This run uses the IHP SG13G2 PDK with a modified .lib file. The gates' delay, capacitance and power values were changed, so the results differ from those of the original IHP SG13G2. The other PDK files (.lef, .gds, wire RC) are unchanged.

--- src/rtl/reg_share_arbiter.sv ---
// Round-robin arbiter guarding a single shared N-bit register written by R requesters.
// Each transaction is IDLE -> GRANT -> COMMIT: grant for two cycles, then a one-cycle ack
// that coincides with the register update. A requester that drops req while granted
// aborts without touching the register or the round-robin pointer.
//
// Ports:
//   clk      - single clock, all state updates on posedge
//   reset_n  - synchronous active-low reset
//   req      - per-requester level write request, held until ack
//   wdata    - packed write data, requester i owns bits [i*N +: N]
//   grant    - registered one-hot grant, zero when idle
//   ack      - registered one-hot completion pulse (one cycle)
//   reg_q    - shared register contents
//   busy     - high whenever the FSM is not IDLE
module reg_share_arbiter #(
   parameter int unsigned N = 8,
   parameter int unsigned R = 4
) (
   input  logic           clk,
   input  logic           reset_n,
   input  logic [R-1:0]   req,
   input  logic [R*N-1:0] wdata,
   output logic [R-1:0]   grant,
   output logic [R-1:0]   ack,
   output logic [N-1:0]   reg_q,
   output logic           busy
);

   localparam int unsigned IW = $clog2(R);

   typedef enum logic [1:0] {
      S_IDLE   = 2'd0,
      S_GRANT  = 2'd1,
      S_COMMIT = 2'd2
   } state_e;

   state_e         state_q, state_d;
   logic [R-1:0]   grant_q, grant_d;
   logic [R-1:0]   ack_q, ack_d;
   logic [N-1:0]   data_q, data_d;
   logic [IW-1:0]  last_q, last_d;
   logic [IW-1:0]  winner_q, winner_d;
   logic           busy_q, busy_d;

   logic           rr_found;
   logic [IW-1:0]  rr_idx;
   logic [N-1:0]   win_data;

   // Round-robin search starting just after the last committed requester, with wrap.
   always_comb begin : rr_search
      int unsigned idx;
      rr_found = 1'b0;
      rr_idx   = '0;
      idx      = 0;
      for (int unsigned k = 1; k <= R; k++) begin
         idx = 32'(last_q) + k;
         if (idx >= R) idx = idx - R;
         if (!rr_found && req[IW'(idx)]) begin
            rr_found = 1'b1;
            rr_idx   = IW'(idx);
         end
      end
   end

   // Write-data slice of the current winner.
   always_comb begin
      win_data = '0;
      for (int unsigned i = 0; i < R; i++) begin
         if (winner_q == IW'(i)) win_data = wdata[i*N +: N];
      end
   end

   // Next-state and registered-output decode.
   always_comb begin
      state_d  = state_q;
      grant_d  = grant_q;
      ack_d    = '0;
      data_d   = data_q;
      last_d   = last_q;
      winner_d = winner_q;

      case (state_q)
         S_IDLE: begin
            grant_d = '0;
            if (rr_found) begin
               winner_d = rr_idx;
               grant_d  = R'(1) << rr_idx;
               state_d  = S_GRANT;
            end
         end
         S_GRANT: begin
            if (req[winner_q]) begin
               data_d  = win_data;
               ack_d   = grant_q;
               last_d  = winner_q;
               state_d = S_COMMIT;
            end else begin
               // Requester withdrew: abandon without side effects.
               grant_d = '0;
               state_d = S_IDLE;
            end
         end
         S_COMMIT: begin
            grant_d = '0;
            state_d = S_IDLE;
         end
         default: begin
            grant_d = '0;
            state_d = S_IDLE;
         end
      endcase

      busy_d = (state_d != S_IDLE);
   end

   // State register; reset leaves requester 0 with top priority.
   always_ff @(posedge clk) begin
      if (!reset_n) begin
         state_q  <= S_IDLE;
         grant_q  <= '0;
         ack_q    <= '0;
         data_q   <= '0;
         last_q   <= IW'(R - 1);
         winner_q <= '0;
         busy_q   <= 1'b0;
      end else begin
         state_q  <= state_d;
         grant_q  <= grant_d;
         ack_q    <= ack_d;
         data_q   <= data_d;
         last_q   <= last_d;
         winner_q <= winner_d;
         busy_q   <= busy_d;
      end
   end

   assign grant = grant_q;
   assign ack   = ack_q;
   assign reg_q = data_q;
   assign busy  = busy_q;

endmodule
--- config.mk ---
export PLATFORM = ihp-sg13g2
export DESIGN_NAME = reg_share_arbiter
export DESIGN_NICKNAME = d
export VERILOG_FILES = /design/src/rtl/reg_share_arbiter.sv
export SDC_FILE = /design/constraint.sdc
export NUM_CORES = 1
export LEC_CHECK = 0
export BUFFER_PORTS_ARGS = -buffer_cell sg13g2_buf_2
export CORE_MARGIN = 25
export CORE_UTILIZATION = 53
export DETAILED_ROUTE_END_ITERATION = 6
export GPL_TIMING_DRIVEN = 0
export LIB_FILES = /design/modified/sg13g2_stdcell_typ_1p20V_25C.lib
export PLACE_DENSITY = 0.87
export SETUP_SLACK_MARGIN = 0.2
export SYNTH_ARGS = -nofsm -noshare
export SYNTH_HDL_FRONTEND = slang
export SYNTH_SLANG_ARGS = --single-unit
--- constraint.sdc ---
create_clock -name clk -period 1.7 [get_ports clk]
set_input_delay 0.34 -clock clk [delete_from_list [all_inputs] [get_ports clk]]
set_output_delay 0.34 -clock clk [all_outputs]
set_load 0.01 [all_outputs]
--- ihp-sg13g2_excerpts/config.mk ---
# From ihp-sg13g2/config.mk (excerpt)
# The design's config.mk overrides what is set with ?=.
export DONT_USE_CELLS += \
sg13g2_lgcp_1 \
sg13g2_sighold \
sg13g2_slgcp_1 \
sg13g2_dfrbp_2
export IO_PLACER_V ?= Metal2
export IO_PLACER_H ?= Metal3
export CORE_MARGIN ?= 17.5
export PLACE_DENSITY ?= 0.65
export MIN_ROUTING_LAYER    ?= Metal2
export MAX_ROUTING_LAYER    ?= Metal5
--- ihp-sg13g2_excerpts/tech.lef ---
# From ihp-sg13g2/lef/sg13g2_tech.lef (excerpt)
LAYER Metal1
  TYPE ROUTING ;
  DIRECTION HORIZONTAL ;
  PITCH 0.42 ;
  WIDTH 0.16 ;
END Metal1
LAYER Metal2
  TYPE ROUTING ;
  DIRECTION VERTICAL ;
  PITCH 0.48 ;
  WIDTH 0.20 ;
END Metal2
LAYER Metal3
  TYPE ROUTING ;
  DIRECTION HORIZONTAL ;
  PITCH 0.42 ;
  WIDTH 0.20 ;
END Metal3
LAYER Metal4
  TYPE ROUTING ;
  DIRECTION VERTICAL ;
  PITCH 0.48 ;
  WIDTH 0.20 ;
END Metal4
LAYER Metal5
  TYPE ROUTING ;
  DIRECTION HORIZONTAL ;
  PITCH 0.42 ;
  WIDTH 0.20 ;
END Metal5
# From ihp-sg13g2/lef/sg13g2_stdcell.lef (excerpt)
SITE CoreSite
  CLASS CORE ;
  SIZE 0.48 BY 3.78 ;
END CoreSite
--- ihp-sg13g2_excerpts/setRC.tcl ---
# From ihp-sg13g2/setRC.tcl (excerpt)
# Resistance in kohm and capacitance in pF, per um of wire. Final timing uses extracted values instead.
set_layer_rc -layer Metal2 -resistance 2.53519E-03 -capacitance 1.69121E-04
set_layer_rc -layer Metal3 -resistance 1.54329E-03 -capacitance 1.82832E-04
set_layer_rc -layer Metal4 -resistance 6.31424E-04 -capacitance 1.66454E-04
set_layer_rc -layer Metal5 -resistance 6.84051E-04 -capacitance 8.57431E-05
set_wire_rc -signal -resistance 2.07259E-03 -capacitance 1.73072E-04
set_wire_rc -clock -resistance 2.48603E-03 -capacitance 1.44812E-04
--- ihp-sg13g2_excerpts/modified/cells.lib ---
/* Modified .lib (not the original IHP SG13G2 values) */
/* Excerpt of the modified library that the flow read. Cells: for some kinds of gate, the type with
   the most total area after synthesis (run 1). It also covers part of the worst setup path after
   synthesis (run 1). Some of that path's arcs have their delay table, with only the index points
   near the path's slews and loads. Where several tables fit an arc's edges, the slowest sets its
   delay; tables that set no delay on this path are left out. Further tables are examples, with
   their first few index points only. Everything else is left out. */
/* /design/modified/sg13g2_stdcell_typ_1p20V_25C.lib (modified) */
library (sg13g2_stdcell_typ_1p20V_25C) {
  delay_model : table_lookup;
  capacitive_load_unit (1,pf);
  leakage_power_unit : "1pW";
  time_unit : "1ns";
  voltage_unit : "1V";
  nom_voltage : 1.2;
  power_lut_template (POWER_7x7ds1) {
    variable_1 : input_transition_time;
    variable_2 : total_output_net_capacitance;
  }
  lu_table_template (TIMING_DELAY_7x7ds1) {
    variable_1 : input_net_transition;
    variable_2 : total_output_net_capacitance;
  }
  power_lut_template (passive_POWER_7x1ds1) {
    variable_1 : input_transition_time;
  }
  cell (sg13g2_a21o_1) {
    area : 12.7008;
    cell_leakage_power : 85.4798;
    pin (X) {
      direction : "output";
      function : "((A1*A2)+B1)";
      timing () {
        related_pin : "A1";
        timing_sense : positive_unate;
        timing_type : combinational;
        cell_rise (TIMING_DELAY_7x7ds1) {
          index_1 ("0.0186, 0.0966");
          index_2 ("0.001, 0.0234");
          values ( \
            "0.077538, 0.145402", \
            "0.111977, 0.179961" \
          );
        }
      }
    }
    pin (A1) {
      direction : "input";
      capacitance : 0.002473;
    }
    pin (A2) {
      direction : "input";
      capacitance : 0.00255468;
    }
    pin (B1) {
      direction : "input";
      capacitance : 0.00239478;
    }
  }
  cell (sg13g2_and2_1) {
    area : 9.072;
    cell_leakage_power : 75.6855;
    pin (X) {
      direction : "output";
      function : "(A*B)";
      timing () {
        related_pin : "B";
        timing_sense : positive_unate;
        timing_type : combinational;
        cell_fall (TIMING_DELAY_7x7ds1) {
          index_1 ("0.0186, 0.0966, 0.174");
          index_2 ("0.001, 0.0234, 0.039");
          values ( \
            "0.058987, 0.113246, 0.146897", \
            "0.0934713, 0.148816, 0.182605", \
            "0.116028, 0.172667, 0.206571" \
          );
        }
      }
      internal_power () {
        related_pin : "B";
        rise_power (POWER_7x7ds1) {
          index_1 ("0.0186, 0.0966");
          index_2 ("0.001, 0.0234, 0.039");
          values ( \
            "0.00508562, 0.00534755, 0.00534908", \
            "0.00492517, 0.00515965, 0.00522234" \
          );
        }
      }
    }
    pin (A) {
      direction : "input";
      capacitance : 0.00223745;
    }
    pin (B) {
      direction : "input";
      capacitance : 0.00223179;
    }
  }
  cell (sg13g2_buf_8) {
    area : 23.5872;
    cell_leakage_power : 491.81;
    pin (X) {
      direction : "output";
      function : "A";
      timing () {
        related_pin : "A";
        timing_sense : positive_unate;
        timing_type : combinational;
        cell_rise (TIMING_DELAY_7x7ds1) {
          index_1 ("0.0186, 0.0966");
          index_2 ("0.001, 0.1872, 0.312");
          values ( \
            "0.0614574, 0.141582, 0.189836", \
            "0.103046, 0.184465, 0.232554" \
          );
        }
      }
    }
    pin (A) {
      direction : "input";
      capacitance : 0.0077092;
    }
  }
  cell (sg13g2_dfrbpq_1) {
    area : 48.9888;
    cell_leakage_power : 245.048;
    pin (Q) {
      direction : "output";
      function : "IQ";
      timing () {
        related_pin : "CLK";
        timing_sense : non_unate;
        timing_type : rising_edge;
        cell_rise (TIMING_DELAY_7x7ds1) {
          index_1 ("0.0186, 0.0966");
          index_2 ("0.001, 0.0234");
          values ( \
            "0.12036, 0.170598", \
            "0.14929, 0.199971" \
          );
        }
      }
    }
    pin (CLK) {
      direction : "input";
      capacitance : 0.00227114;
      internal_power () {
        rise_power (passive_POWER_7x1ds1) {
          index_1 ("0.0186, 0.0966, 0.174");
          values ( \
            "0.00673855, 0.0065029, 0.00651901" \
          );
        }
      }
    }
    pin (D) {
      direction : "input";
      capacitance : 0.00116409;
    }
    pin (RESET_B) {
      direction : "input";
      capacitance : 0.00417106;
    }
    ff (IQ,IQN) {
      clear : "RESET_B'";
      clocked_on : "CLK";
      next_state : "D";
    }
  }
  cell (sg13g2_inv_1) {
    area : 5.4432;
    cell_leakage_power : 53.5527;
    pin (Y) {
      direction : "output";
      function : "!(A)";
      timing () {
        related_pin : "A";
        timing_sense : negative_unate;
        timing_type : combinational;
        cell_rise (TIMING_DELAY_7x7ds1) {
          index_1 ("0.0186, 0.0966, 0.174");
          index_2 ("0.001, 0.0234");
          values ( \
            "0.0133671, 0.055183", \
            "0.0258917, 0.0827964", \
            "0.0321485, 0.10467" \
          );
        }
      }
    }
    pin (A) {
      direction : "input";
      capacitance : 0.00255203;
    }
  }
  cell (sg13g2_mux2_1) {
    area : 18.144;
    pin (X) {
      direction : "output";
      function : "(!S*A0)+(S*A1)";
      timing () {
        related_pin : "A0";
        timing_sense : positive_unate;
        timing_type : combinational;
        cell_rise (TIMING_DELAY_7x7ds1) {
          index_1 ("0.0186, 0.0966");
          index_2 ("0.001, 0.0234");
          values ( \
            "0.0738744, 0.139909", \
            "0.107082, 0.173428" \
          );
        }
      }
      timing () {
        related_pin : "S";
        timing_sense : negative_unate;
        timing_type : combinational;
        when : "(A0 * !A1)";
        cell_fall (TIMING_DELAY_7x7ds1) {
          index_1 ("0.0186, 0.0966, 0.174");
          index_2 ("0.001, 0.0234, 0.039");
          values ( \
            "0.131677, 0.19445, 0.22877", \
            "0.163392, 0.226097, 0.260534", \
            "0.183603, 0.246195, 0.280773" \
          );
        }
      }
    }
    pin (A0) {
      direction : "input";
      capacitance : 0.00191858;
    }
    pin (A1) {
      direction : "input";
      capacitance : 0.00199038;
    }
    pin (S) {
      direction : "input";
      capacitance : 0.00348471;
    }
  }
  cell (sg13g2_mux4_1) {
    area : 38.1024;
    cell_leakage_power : 274.335;
    pin (X) {
      direction : "output";
      function : "(A0*(!S0*!S1))+(A1*(S0*!S1))+(A2*(!S0*S1))+(A3*(S0*S1))";
      internal_power () {
        related_pin : "S1";
        rise_power (POWER_7x7ds1) {
          index_1 ("0.0186, 0.0966");
          index_2 ("0.001, 0.0234, 0.039");
          values ( \
            "0.00691592, 0.00719417, 0.00723667", \
            "0.00718878, 0.00752581, 0.00754795" \
          );
        }
      }
    }
    pin (A0) {
      direction : "input";
      capacitance : 0.00191986;
    }
    pin (A1) {
      direction : "input";
      capacitance : 0.00190422;
    }
    pin (A2) {
      direction : "input";
      capacitance : 0.00191892;
    }
    pin (A3) {
      direction : "input";
      capacitance : 0.00196154;
    }
    pin (S0) {
      direction : "input";
      capacitance : 0.00569166;
    }
    pin (S1) {
      direction : "input";
      capacitance : 0.00346245;
    }
  }
  cell (sg13g2_nand2_2) {
    area : 10.8864;
    pin (Y) {
      direction : "output";
      function : "!(A*B)";
      timing () {
        related_pin : "B";
        timing_sense : negative_unate;
        timing_type : combinational;
        cell_rise (TIMING_DELAY_7x7ds1) {
          index_1 ("0.0186, 0.0966, 0.174");
          index_2 ("0.001, 0.0468, 0.078");
          values ( \
            "0.0265817, 0.0975507, 0.144487", \
            "0.0526745, 0.144184, 0.192553", \
            "0.0660954, 0.18149, 0.235019" \
          );
        }
      }
    }
    pin (A) {
      direction : "input";
      capacitance : 0.00419372;
    }
    pin (B) {
      direction : "input";
      capacitance : 0.00428485;
    }
  }
  cell (sg13g2_nand3_1) {
    area : 9.072;
    cell_leakage_power : 47.9516;
    pin (Y) {
      direction : "output";
      function : "!(A*B*C)";
    }
    pin (A) {
      direction : "input";
      capacitance : 0.00215983;
    }
    pin (B) {
      direction : "input";
      capacitance : 0.00225712;
    }
    pin (C) {
      direction : "input";
      capacitance : 0.00223438;
    }
  }
  cell (sg13g2_nand3b_1) {
    area : 12.7008;
    pin (Y) {
      direction : "output";
      function : "!(!A_N*B*C)";
      timing () {
        related_pin : "C";
        timing_sense : negative_unate;
        timing_type : combinational;
        cell_fall (TIMING_DELAY_7x7ds1) {
          index_1 ("0.0186, 0.0966");
          index_2 ("0.001, 0.0234, 0.039");
          values ( \
            "0.0650535, 0.212016, 0.312688", \
            "0.0920394, 0.245107, 0.346319" \
          );
        }
      }
    }
    pin (A_N) {
      direction : "input";
      capacitance : 0.00166692;
    }
    pin (B) {
      direction : "input";
      capacitance : 0.00222982;
    }
    pin (C) {
      direction : "input";
      capacitance : 0.00224238;
    }
  }
  cell (sg13g2_nor2_1) {
    area : 7.2576;
    cell_leakage_power : 38.1448;
    pin (Y) {
      direction : "output";
      function : "!(A+B)";
      timing () {
        related_pin : "A";
        timing_sense : negative_unate;
        timing_type : combinational;
        cell_rise (TIMING_DELAY_7x7ds1) {
          index_1 ("0.0186, 0.0966, 0.174");
          index_2 ("0.001, 0.0234, 0.039");
          values ( \
            "0.0478206, 0.197125, 0.299473", \
            "0.0747961, 0.232606, 0.335298", \
            "0.0894535, 0.263563, 0.367566" \
          );
        }
      }
    }
    pin (A) {
      direction : "input";
      capacitance : 0.00301027;
    }
    pin (B) {
      direction : "input";
      capacitance : 0.00288987;
    }
  }
  cell (sg13g2_o21ai_1) {
    area : 9.072;
    cell_leakage_power : 56.988;
    pin (Y) {
      direction : "output";
      function : "!((A1+A2)*B1)";
      timing () {
        related_pin : "A1";
        timing_sense : negative_unate;
        timing_type : combinational;
        cell_rise (TIMING_DELAY_7x7ds1) {
          index_1 ("0.0186, 0.0966, 0.174");
          index_2 ("0.001, 0.0234, 0.039");
          values ( \
            "0.0407733, 0.136412, 0.2019", \
            "0.0581625, 0.15618, 0.22184", \
            "0.0694692, 0.173097, 0.238997" \
          );
        }
      }
    }
    pin (A1) {
      direction : "input";
      capacitance : 0.00246123;
    }
    pin (A2) {
      direction : "input";
      capacitance : 0.00243864;
    }
    pin (B1) {
      direction : "input";
      capacitance : 0.00234303;
    }
  }
  cell (sg13g2_tiehi) {
    area : 7.2576;
    cell_leakage_power : 31.3557;
    pin (L_HI) {
      direction : "output";
      function : "1";
    }
  }
}
(results with the modified .lib)
* Word level (Yosys, flattened, before mapping)
Cells that the tools add are included.
Word-level totals: bits in registers 23, output and inout port bits 17, logic and storage cells 73
Operators by class: $add $sub $neg 8, magnitude comparators 9, eq/ne operators 4, shift-type cells 1, mux-type cells 32, reduce and logical (&&, ||, !) cells 12
Operator list (count):
- 8-bit two-way mux | 4
- 2-bit two-way mux | 10
- 2-bit by 3-bit < comparator with 1-bit output (second input constant) | 5
- 1-bit binary-select mux with 2-bit select | 5
- 3-bit >= comparator (second input constant) | 3
- 1-bit two-way mux | 9
- 4-bit two-way mux | 2
- 4-bit one-hot mux with 2 select lines | 1
- 2-bit by 1-bit subtractor with 2-bit output (second input constant) | 4
- 2-bit by 2-bit adder with 3-bit output (second input constant) | 2
- 2-bit AND reduction | 3
- 2-bit by 3-bit adder with 4-bit output (second input constant) | 1
- 2-bit by 1-bit == test with 1-bit output (second input constant) | 2
- 2-bit == test (second input constant) | 2
- 4-bit by 3-bit >= comparator with 1-bit output (second input constant) | 1
- 2-bit zero test | 2
- 2-bit one-hot mux with 2 select lines | 1
- 1-bit by 2-bit << shifter with 4-bit output (first input constant) | 1
- 2-bit by 1-bit adder with 3-bit output (second input constant) | 1
- 1-bit logical AND | 3
- 1-bit zero test | 3
- 2-bit nonzero test | 1

* Logic depth before layout (Yosys ltp)
Gate-level depths: netlist (run 1).
depth in word-level cells 18, gate-level depth with buffers 6

* Least setup slack after synthesis (run 1)
OpenSTA, ideal clock, no wires.
kind input port to flip-flop, start point in req[0], end point reg data_q[4], in the netlist reg_q[4], setup time 0.090 ns, data arrival time 0.933 ns, setup slack 0.678 ns, stages 6, cell sequence mux2_1 nand3b_1 nand2_2 buf_8 mux2_1 and2_1
Between the ends: longest elaborated chain between the ends 3
Ends and longest elaborated chain:
- start, declared | line 21 | input logic [R-1:0] req,
- 1-bit binary-select mux with 2-bit select | line 92 | if (req[winner_q]) begin
- 1-bit two-way mux (not written as such) | line 92
- 2-bit AND reduction (no line)
- end signal, assigned | line 130 | data_q <= data_d;
- end, declared | line 40 | logic [N-1:0] data_q, data_d;
Every way passes these cells. The select of a mux whose other input is x is not followed. A chain may end at the register's enable or synchronous reset.

* Worst setup path after layout (run 1)
start point reg winner_q[1], end point reg data_q[1], in the netlist reg_q[1]
Between the ends: longest elaborated chain between the ends 5
Ends and longest elaborated chain:
- start, declared | line 42 | logic [IW-1:0] winner_q, winner_d;
- start signal, assigned | line 132 | winner_q <= winner_d;
- 2-bit zero test | line 69 | if (winner_q == IW'(i)) win_data = wdata[i*N +: N];
- 8-bit two-way mux (4 in a row) | line 69
Parallel ways exist; a longest one is shown, timed or not. The select of a mux whose other input is x is not followed.

* Cells and area after synthesis (run 1), for the excerpt's cell types
Cells by type:
- dfrbpq_1 | count 23, area 1126.7 um^2
- mux4_1 | count 8, area 304.8 um^2
- mux2_1 | count 10, area 181.4 um^2
- and2_1 | count 13, area 117.9 um^2
- nand3_1 | count 6, area 54.4 um^2
- nor2_1 | count 7, area 50.8 um^2
- buf_8 | count 2, area 47.2 um^2
- a21o_1 | count 3, area 38.1 um^2
- o21ai_1 | count 4, area 36.3 um^2
- nand3b_1 | count 2, area 25.4 um^2
- nand2_2 | count 1, area 10.9 um^2
- tiehi | count 1, area 7.3 um^2
- inv_1 | count 1, area 5.4 um^2
- types not in the excerpt (10) | count 26, area 244.9 um^2
- total | count 107, area 2251.6 um^2

* Slew, load and delay along the worst setup path after synthesis (run 1)
OpenSTA, ideal clock, no wires.
Launch: kind input port to flip-flop, input arrival 0.3400 ns
Arc by arc:
- mux2_1 | arc A0 -> X, edge in and out rise -> rise, input slew 0.0000 ns, load 0.0023 pF, arc delay 0.0699 ns
- nand3b_1 | arc C -> Y, edge in and out rise -> fall, input slew 0.0272 ns, load 0.0107 pF, arc delay 0.1320 ns
- nand2_2 | arc B -> Y, edge in and out fall -> rise, input slew 0.1248 ns, load 0.0136 pF, arc delay 0.0852 ns
- buf_8 | arc A -> X, edge in and out rise -> rise, input slew 0.0643 ns, load 0.0316 pF, arc delay 0.0991 ns
- mux2_1 | arc S -> X, edge in and out rise -> fall, input slew 0.0342 ns, load 0.0022 pF, arc delay 0.1414 ns
- and2_1 | arc B -> X, edge in and out fall -> fall, input slew 0.0316 ns, load 0.0012 pF, arc delay 0.0652 ns
At the end point: data arrival time 0.9327 ns, data required time 1.6102 ns, setup slack 0.6775 ns

(results with the modified .lib)
==> results.toml, run 1 <==
[run_status]
outcome = "finished, final reports clean"

[finish]
final_cells = 195
antennaDiodeCount = 0
final_nets = 234
final_common_cell = "buf_2"
syn2layout_area_growth_pct = 33.3
drive_above_1_share_pct = 34.4
n_fill_cell = 163
layout_common_cells = "62 x buf_2, 23 x dfrbpq_1, 23 x tiehi, 13 x and2_1, 10 x mux2_1"

[drt]
dr_wl_metal3_mm = 2.11
ant_nets = 0
wl_metal2_mm = 3.01
drc = 0
initialDrtViolationCount = 56
metal4_length_um = 125
viasPerCell = 5.44
firstDrtPassIters = 4
top_layer_used = "Metal4"
vias = 1061
wl_mm = 5.25
wl_per_cell_um = 26.9

[logic_synthesis]
ys_ff_latch = 23
yosysSeqAreaShare_pct = 50.0
synthCells = 107
synth_warnings = 1
avgSynthCellArea_sq_um = 21.0
synthesis.area_sq_um = 2250
yosysTopAreaCell = "dfrbpq_1"
synth_area_leaders = "dfrbpq_1 50%, mux4_1 14%, mux2_1 8.1%, and2_1 5.2%, nand3_1 2.4%"
synthDistinctLibCells = 23
netlist.area_leader.share_pct = 50.0

[setup_path]
worstPathRequired_ps = 1830
critPathMaxFanout = 8
cp.arrival_ps = 1480
cp-end-kind = "flop"
start_kind = "flop"
r2r_slack_ps = 350
timing_worst_setup_path_type = "reg2reg"

[placed_design]
place_hpwl_mm = 4.47
placedCellCount = 187
dp_slack_ps = 220
io_buffers = 54
place.gp.congestion = 0.548

[sta]
finalSetupTns_ps = 0
tightest_slew_ps = 264
maxSlewViolCount = 0
rsz0062_at_grt = "false"
period_minus_slack_ps = 1350
setup_ws_ps = 350
hold_viol = 0
drv_fanout = 0
slew_headroom_pct = 89.5
fmax_mhz = 741
holdWs_ps = 226
finalSetupViolCount = 0
clock_skew_ps = 9.44
fin_crit_sh_pct = 79.4

[floorplanning]
nWellTaps = 0
io_pins = 55
start_util_pct = 57.9
dieArea_sq_um = 13300
row_count = 16
die_h_um = 115
fp.dieW_um = 115
coreArea_sq_um = 3890

[cts]
tritoncts = "done"
clock_latency_ps = 210
clock_path_buffers = 2
cts_max_level = 2
root_buffer = "buf_2"
cts_buffers = 5
ctsHoldBuffers = 0
cts.reportedPaths.clkPinSlew_ps = 70
clock-sinks = 23

[power]
p_leak_nw = 42.9
peakVddDrop_mv = 2.54
p_per_area_nw_per_um2 = 284

[worst_hold_path]
min_path_type = "reg2reg"

[flow_run]
maxCapViolations = 0

[grt]
grt_pass1_wl_mm = 7.69
grt_overflow = 0
antenna_found_initial = 0
grtUsageTotal_pct = 5.57
first_global_vias = 1079
grt_max_degree = 9
[power breakdown]
| part | internal (mW) | switching, mW |
|---|---|---|
| registers | 0.474 | 0.0148 |
| clock network | 0.0502 | 0.0975 |
| logic | 0.121 | 0.0958 |
[synth_stat cells]
cell type / number
nor4_1: 3
a21oi_1: 2
mux2_1: 10
and2_1: 13
o21ai_1: 4
nand3b_1: 2
nand2b_1: 5
tiehi: 1
buf_2: 1
nand2_2: 1
nor2b_1: 5
nand3_1: 6
buf_1: 2
nor2b_2: 1
mux4_1: 8
nor3_2: 1
buf_8: 2
nand2_1: 4
inv_1: 1
a22oi_1: 2
nor2_1: 7
dfrbpq_1: 23
a21o_1: 3
[critical path, stage by stage (launching register included)]
cell      delay, ps
dfrbpq_1        160
buf_8            80
buf_2           150
nand3_1         200
nand2_2         100
buf_8           100
buf_1           190
mux2_1          210
and2_1           70
[kinds of logic (layout without fill, tap and decap cells)]
logic type | count (synthesis) | in the layout | synth area share, %
mux | 18 | 18 | 21.6
other cells | 1 | 23 | 0.322
flops | 23 | 23 | 50.0
buf+inv | 6 | 72 | 3.38
compound gates | 11 | 11 | 5.07
simple gates | 48 | 48 | 19.6
[state kept, by name, indices dropped and copies added (netlist names)]
signal / flops
reg_q: 8
busy: 1
state_q: 2
last_q: 2
grant: 4
winner_q: 2
ack: 4
[path summary, 6_finish.rpt]
kind / cells after the start / from / to
min: 1 / grant[1] / ack[1]
min reg2reg: 1 / grant[1] / ack[1]
max: 8 / winner_q[1] / reg_q[1]
max reg2reg: 8 / winner_q[1] / reg_q[1]
[repair_timing]
item,in CTS,in global routing
setup buffers,0,2
gates resized for setup,0,1
setup endpoints to repair,0,8
[per-layer routing]
metal,track usage [%],vias to the layer above
Metal1,-,560
Metal2,15.6,474
Metal3,7.65,27
Metal4,0,0
Metal5,0,-
[stage by stage]
stage / util [%] / power, mW / area, sq um
floorplan: - / 0.636 / 2410
finish: 77.1 / 0.854 / 3000
detailed placement: 75.3 / 0.713 / 2930
CTS: 76.7 / 0.861 / 2980
global placement: 74.6 / 0.698 / 2900
global route: 77.1 / 0.906 / 3000
[layout make-up]
type | count | area, sq um | area share [%]
Buffer | 5 | 70.8 | 2.36
Clock buffer | 6 | 54.4 | 1.81
Inverter | 1 | 5.44 | 0.181
Multi-Input combinational cell | 77 | 1040 | 34.7
Sequential cell | 23 | 1130 | 37.5
Tie cell | 23 | 167 | 5.56
Timing Repair Buffer | 60 | 535 | 17.8
Power figures use the tool's default switching activity.
==> inputs of run 2 (changes only) <==
- CORE_UTILIZATION: 53 -> 49
- PLACE_DENSITY: 0.87 -> 0.81
- clock period: 1.7 -> 1.3 ns (I/O delays scaled with it)
(results with the modified .lib)
==> results.toml, run 2 (synthesis results as in run 1) <==
[setup_path]
worstPathRequired_ps = 1420
crit_chain = "mux2_1 > nand3b_1 > nand2_2 > buf_8 > buf_4 > mux2_1 > and2_1"
timing_worst_setup_path_type = "reg2reg"
cp.arrival_ps = 1180
crit_top_cell = "mux2_1"
critPathMaxFanout = 8
rr_worst_depth = 7
worstReg2RegStart = "winner_q[0]"
max_stage_delay_ps = 160
r2r_end = "reg_q[0]"
crit_slowest_cell = "dfrbpq_1"
cp-end-kind = "flop"
r2r_slack_ps = 240
start_kind = "flop"

[cts]
root_buffer = "buf_2"
clock_path_buffers = 2
ctsHoldBuffers = 0
tritoncts = "done"
cts.reportedPaths.clkPinSlew_ps = 70
cts_max_level = 2
cts_buffers = 5
clock_latency_ps = 210
clock-sinks = 23

[sta]
drv_fanout = 0
tightest_slew_ps = 257
setup_ws_ps = 242
finalSetupTns_ps = 0
maxSlewViolCount = 0
fin_crit_sh_pct = 81.4
period_minus_slack_ps = 1060
finalSetupViolCount = 0
clock_skew_ps = 10.5
hold_viol = 0
slew_headroom_pct = 89.8
fmax_mhz = 945
rsz0062_at_grt = "false"

[power]
swShare_pct = 24.5
p_sw_mw = 0.276
p_leak_nw = 56.5
internal-power_mw = 0.850
power.total_mw = 1.13
p_per_area_nw_per_um2 = 370
comb_power_share_pct = 25.7
seqPwrFrac_pct = 56.8
pwr-share-clk_pct = 17.5
peakVddDrop_mv = 2.84

[finish]
drive_above_1_share_pct = 35.5
layout_common_cells = "62 x buf_2, 23 x tiehi, 22 x dfrbpq_1, 13 x and2_1, 10 x mux2_1"
fin_area_sq_um = 3040
n_fill_cell = 201
largest_register_ffs = 8
final_common_cell = "buf_2"
final_cells = 197
syn2layout_area_growth_pct = 35.1
final_nets = 236
antennaDiodeCount = 0

[floorplanning]
fp.dieW_um = 118
start_util_pct = 52.1
coreArea_sq_um = 4320
die_h_um = 118
dieArea_sq_um = 13900
nWellTaps = 0
row_count = 17
io_pins = 55

[drt]
ant_nets = 0
drc = 0
initialDrtViolationCount = 68
wl_mm = 5.15
vias = 1034
top_layer_used = "Metal4"
metal4_length_um = 99
wl_per_cell_um = 26.1
dr_wl_metal3_mm = 1.96
wl_metal2_mm = 3.09
firstDrtPassIters = 4
viasPerCell = 5.25

[placed_design]
io_buffers = 54
place_hpwl_mm = 4.21
dp_slack_ps = -161
place.gp.congestion = 0.564
placedCellCount = 187
dpl_cell_area_sq_um = 2930

[grt]
grtUsageTotal_pct = 5.01
first_global_vias = 1062
antenna_found_initial = 0
grt_overflow = 0
grt_pass1_wl_mm = 7.47
grt_max_degree = 9

[worst_hold_path]
holdPathStages = 1
min_to = "ack[0]"
min_from = "grant[0]"
min_path_type = "reg2reg"

[flow_run]
maxCapViolations = 0

[run_status]
outcome = "finished, final reports clean"
-- run 2: cell types whose count changed in the layout (fill, tap and decap cells not counted), sizes merged --
| cell | previous run | this run |
|---|---|---|
| buf | 71 | 73 |
-- run 2: stage by stage --
step | hold slack (ps) | utilization [%]
2_1_floorplan | 229 | -
3_3_place_gp | 214 | 67.2
3_5_place_dp | 218 | 67.9
4_1_cts | 228 | 70.0
5_1_grt | 216 | 70.4
6_report | 229 | 70.4
-- run 2: area by class of cell --
| cell class | instances | area, sq um | area share (%) |
|---|---|---|---|
| flip-flops and latches | 23 | 1130 | 37.1 |
| repair buffers | 62 | 573 | 18.9 |
| inverters | 1 | 5.44 | 0.179 |
| clock buffers | 6 | 54.4 | 1.79 |
| tie cells | 23 | 167 | 5.49 |
| plain buffers | 5 | 70.8 | 2.33 |
| multi-input cells | 77 | 1040 | 34.2 |
-- run 2: how the worst max path moves through the flow --
stage,from,end,slack [ps],depth (start not counted)
6_report,winner_q[0],reg_q[0],240,7
5_1_grt,winner_q[0],reg_q[0],180,7
4_1_cts,winner_q[0],reg_q[0],230,7
3_5_place_dp,winner_q[1],reg_q[0],-160,8
3_3_place_gp,req[1],reg_q[2],180,7
2_1_floorplan,req[0],reg_q[4],360,6
-- run 2: power by group through the flow --
stage / registers, mW / clock network (mW) / logic [mW]
floorplan: 0.654 / 0 / 0.178
global placement: 0.647 / 0 / 0.266
detailed placement: 0.650 / 0 / 0.279
CTS: 0.639 / 0.198 / 0.288
global route: 0.642 / 0.234 / 0.320
finish: 0.639 / 0.197 / 0.290
-- run 2: timing repair --
| action | CTS | global route |
|---|---|---|
| endpoints found under the setup margin | 18 | 9 |
| gates resized for setup | 6 | 1 |
| pin swaps | 1 | 1 |
| setup buffers | 2 | 2 |
-- run 2: per-layer routing --
metal,vias to the layer above,GRT usage [%]
Metal1,567,-
Metal2,443,14.0
Metal5,-,0
Metal4,0,0
Metal3,24,6.89
-- run 2: critical path: cells and delay by family (launching register included) --
family / cells / cell delay, ps
AND/OR/NAND/NOR: 3 / 310
multiplexers: 2 / 290
buffers and inverters: 2 / 210
flip-flops: 1 / 160
==> inputs of run 3 (changes only) <==
- CORE_UTILIZATION: 49 -> 44
- PLACE_DENSITY: 0.81 -> 0.77
- clock period: 1.3 -> 0.9 ns (I/O delays scaled with it)
(results with the modified .lib)
==> results.toml, run 3 (synthesis results as in run 1) <==
[run_status]
outcome = "finished with violations"
violations = "setup timing"

[setup_path]
critPathMaxFanout = 8
worstPathRequired_ps = 1020
cp-end-kind = "flop"
timing_worst_setup_path_type = "reg2reg"
start_kind = "flop"
rr_worst_depth = 8
cp.arrival_ps = 1190

[power]
p_leak_nw = 67.7
p_per_area_nw_per_um2 = 536
peakVddDrop_mv = 6.46

[sta]
drv_fanout = 0
setup_ws_ps = -174
fin_crit_sh_pct = 119
finalSetupViolCount = 20
clock_skew_ps = 5.77
maxSlewViolCount = 0
slew_headroom_pct = 90.7
hold_viol = 0
period_minus_slack_ps = 1070
rsz0062_at_grt = "true"
tightest_slew_ps = 233
fmax_mhz = 931

[grt]
grt_pass1_wl_mm = 8.16
grt_overflow = 0
antenna_found_initial = 0
first_global_vias = 1118
top_usage_layer = "Metal2"
grtUsagemetal3_pct = 7.29
grt_max_degree = 9
grtUsageTotal_pct = 5.26
use_metal4_pct = 0
grt_util_metal2_pct = 14.7

[drt]
vias = 1098
drc = 0
initialDrtViolationCount = 65
firstDrtPassIters = 4
ant_nets = 0
wl_per_cell_um = 27.4
wl_mm = 5.86
viasPerCell = 5.13

[cts]
cts_buffers = 5
cts.reportedPaths.clkPinSlew_ps = 50
clock_latency_ps = 210
clock-sinks = 23
ctsHoldBuffers = 0
clock_path_buffers = 2
cts_max_level = 2
root_buffer = "buf_4"
tritoncts = "done"

[finish]
n_fill_cell = 229
largest_register_ffs = 8
drive_above_1_share_pct = 40.2
syn2layout_area_growth_pct = 49.0
final_common_cell = "buf_2"
layout_common_cells = "60 x buf_2, 23 x tiehi, 21 x dfrbpq_1, 17 x buf_1, 13 x and2_1"
fin_area_sq_um = 3350
final_util_pct = 69.4
final_nets = 253
antennaDiodeCount = 0

[worst_hold_path]
holdPathStages = 2
min_path_type = "in2reg"

[flow_run]
maxCapViolations = 0

[floorplanning]
nWellTaps = 0
fp.dieW_um = 122
start_util_pct = 46.6
die_h_um = 122
dieArea_sq_um = 14800
io_pins = 55
coreArea_sq_um = 4830
row_count = 18

[placed_design]
place_hpwl_mm = 4.43
io_buffers = 54
place.gp.congestion = 0.558
dpl_cell_area_sq_um = 2940
-- run 3: cell types whose count changed in the layout (fill, tap and decap cells not counted), moves of 3 or more --
| cell | delta |
|---|---|
| nor2_2 | +3 |
| buf_8 | +3 |
| nor2_1 | -3 |
| buf_1 | +10 |
| buf_4 | +4 |
-- run 3: worst paths after layout --
check	startpoint	to	slack, ps
max	state_q[0]	reg_q[4]	-170
min reg2reg	grant[2]	ack[2]	230
min	reset_n	busy	170
max reg2reg	state_q[0]	reg_q[4]	-170
-- run 3: area by class of cell --
| cell class | instances | area (sq um) | area share [%] |
|---|---|---|---|
| plain buffers | 5 | 87.1 | 2.60 |
| clock buffers | 6 | 81.6 | 2.43 |
| inverters | 1 | 5.44 | 0.162 |
| multi-input cells | 77 | 1080 | 32.2 |
| flip-flops and latches | 23 | 1130 | 33.7 |
| tie cells | 23 | 167 | 4.98 |
| repair buffers | 79 | 804 | 24.0 |
-- run 3: per-stage QoR --
stage | hold WS (ps) | TNS [ps] | power (mW) | worst slack, ps | instances
after floorplan | 229 | 0 | 1.20 | 47.7 | 129
after global placement | 216 | -1370 | 1.32 | -126 | 183
after global routing | 168 | -3720 | 1.89 | -223 | 214
final | 168 | -2640 | 1.80 | -174 | 214
after detailed placement | 221 | -7170 | 1.35 | -576 | 187
after CTS | 160 | -460 | 1.78 | -51.6 | 209
-- run 3: routing by layer --
metal | wire length, um | up-vias | share of wire, %
Metal1 | - | 600 | -
Metal2 | 3460 | 483 | 59
Metal3 | 2340 | 15 | 40
Metal4 | 62 | 0 | 1.1
Metal5 | 0 | - | 0
-- run 3: worst max-delay path, cell delays in order (launching register included) --
cell      delay [ps]
dfrbpq_1         160
nor2b_2          140
nand3_1          130
buf_1            110
nand2_2           50
buf_8            100
buf_16            80
mux2_1           150
and2_1            70
-- run 3: where the power goes --
group          internal [mW]  switching (mW)
Clock                  0.162           0.191
Combinational          0.296           0.214
Sequential             0.902          0.0319
-- run 3: repair_timing --
item,4_1_cts,5_1_grt
setup endpoints to repair,23,23
pin swaps,5,0
gates resized for setup,25,4
setup buffers,16,5
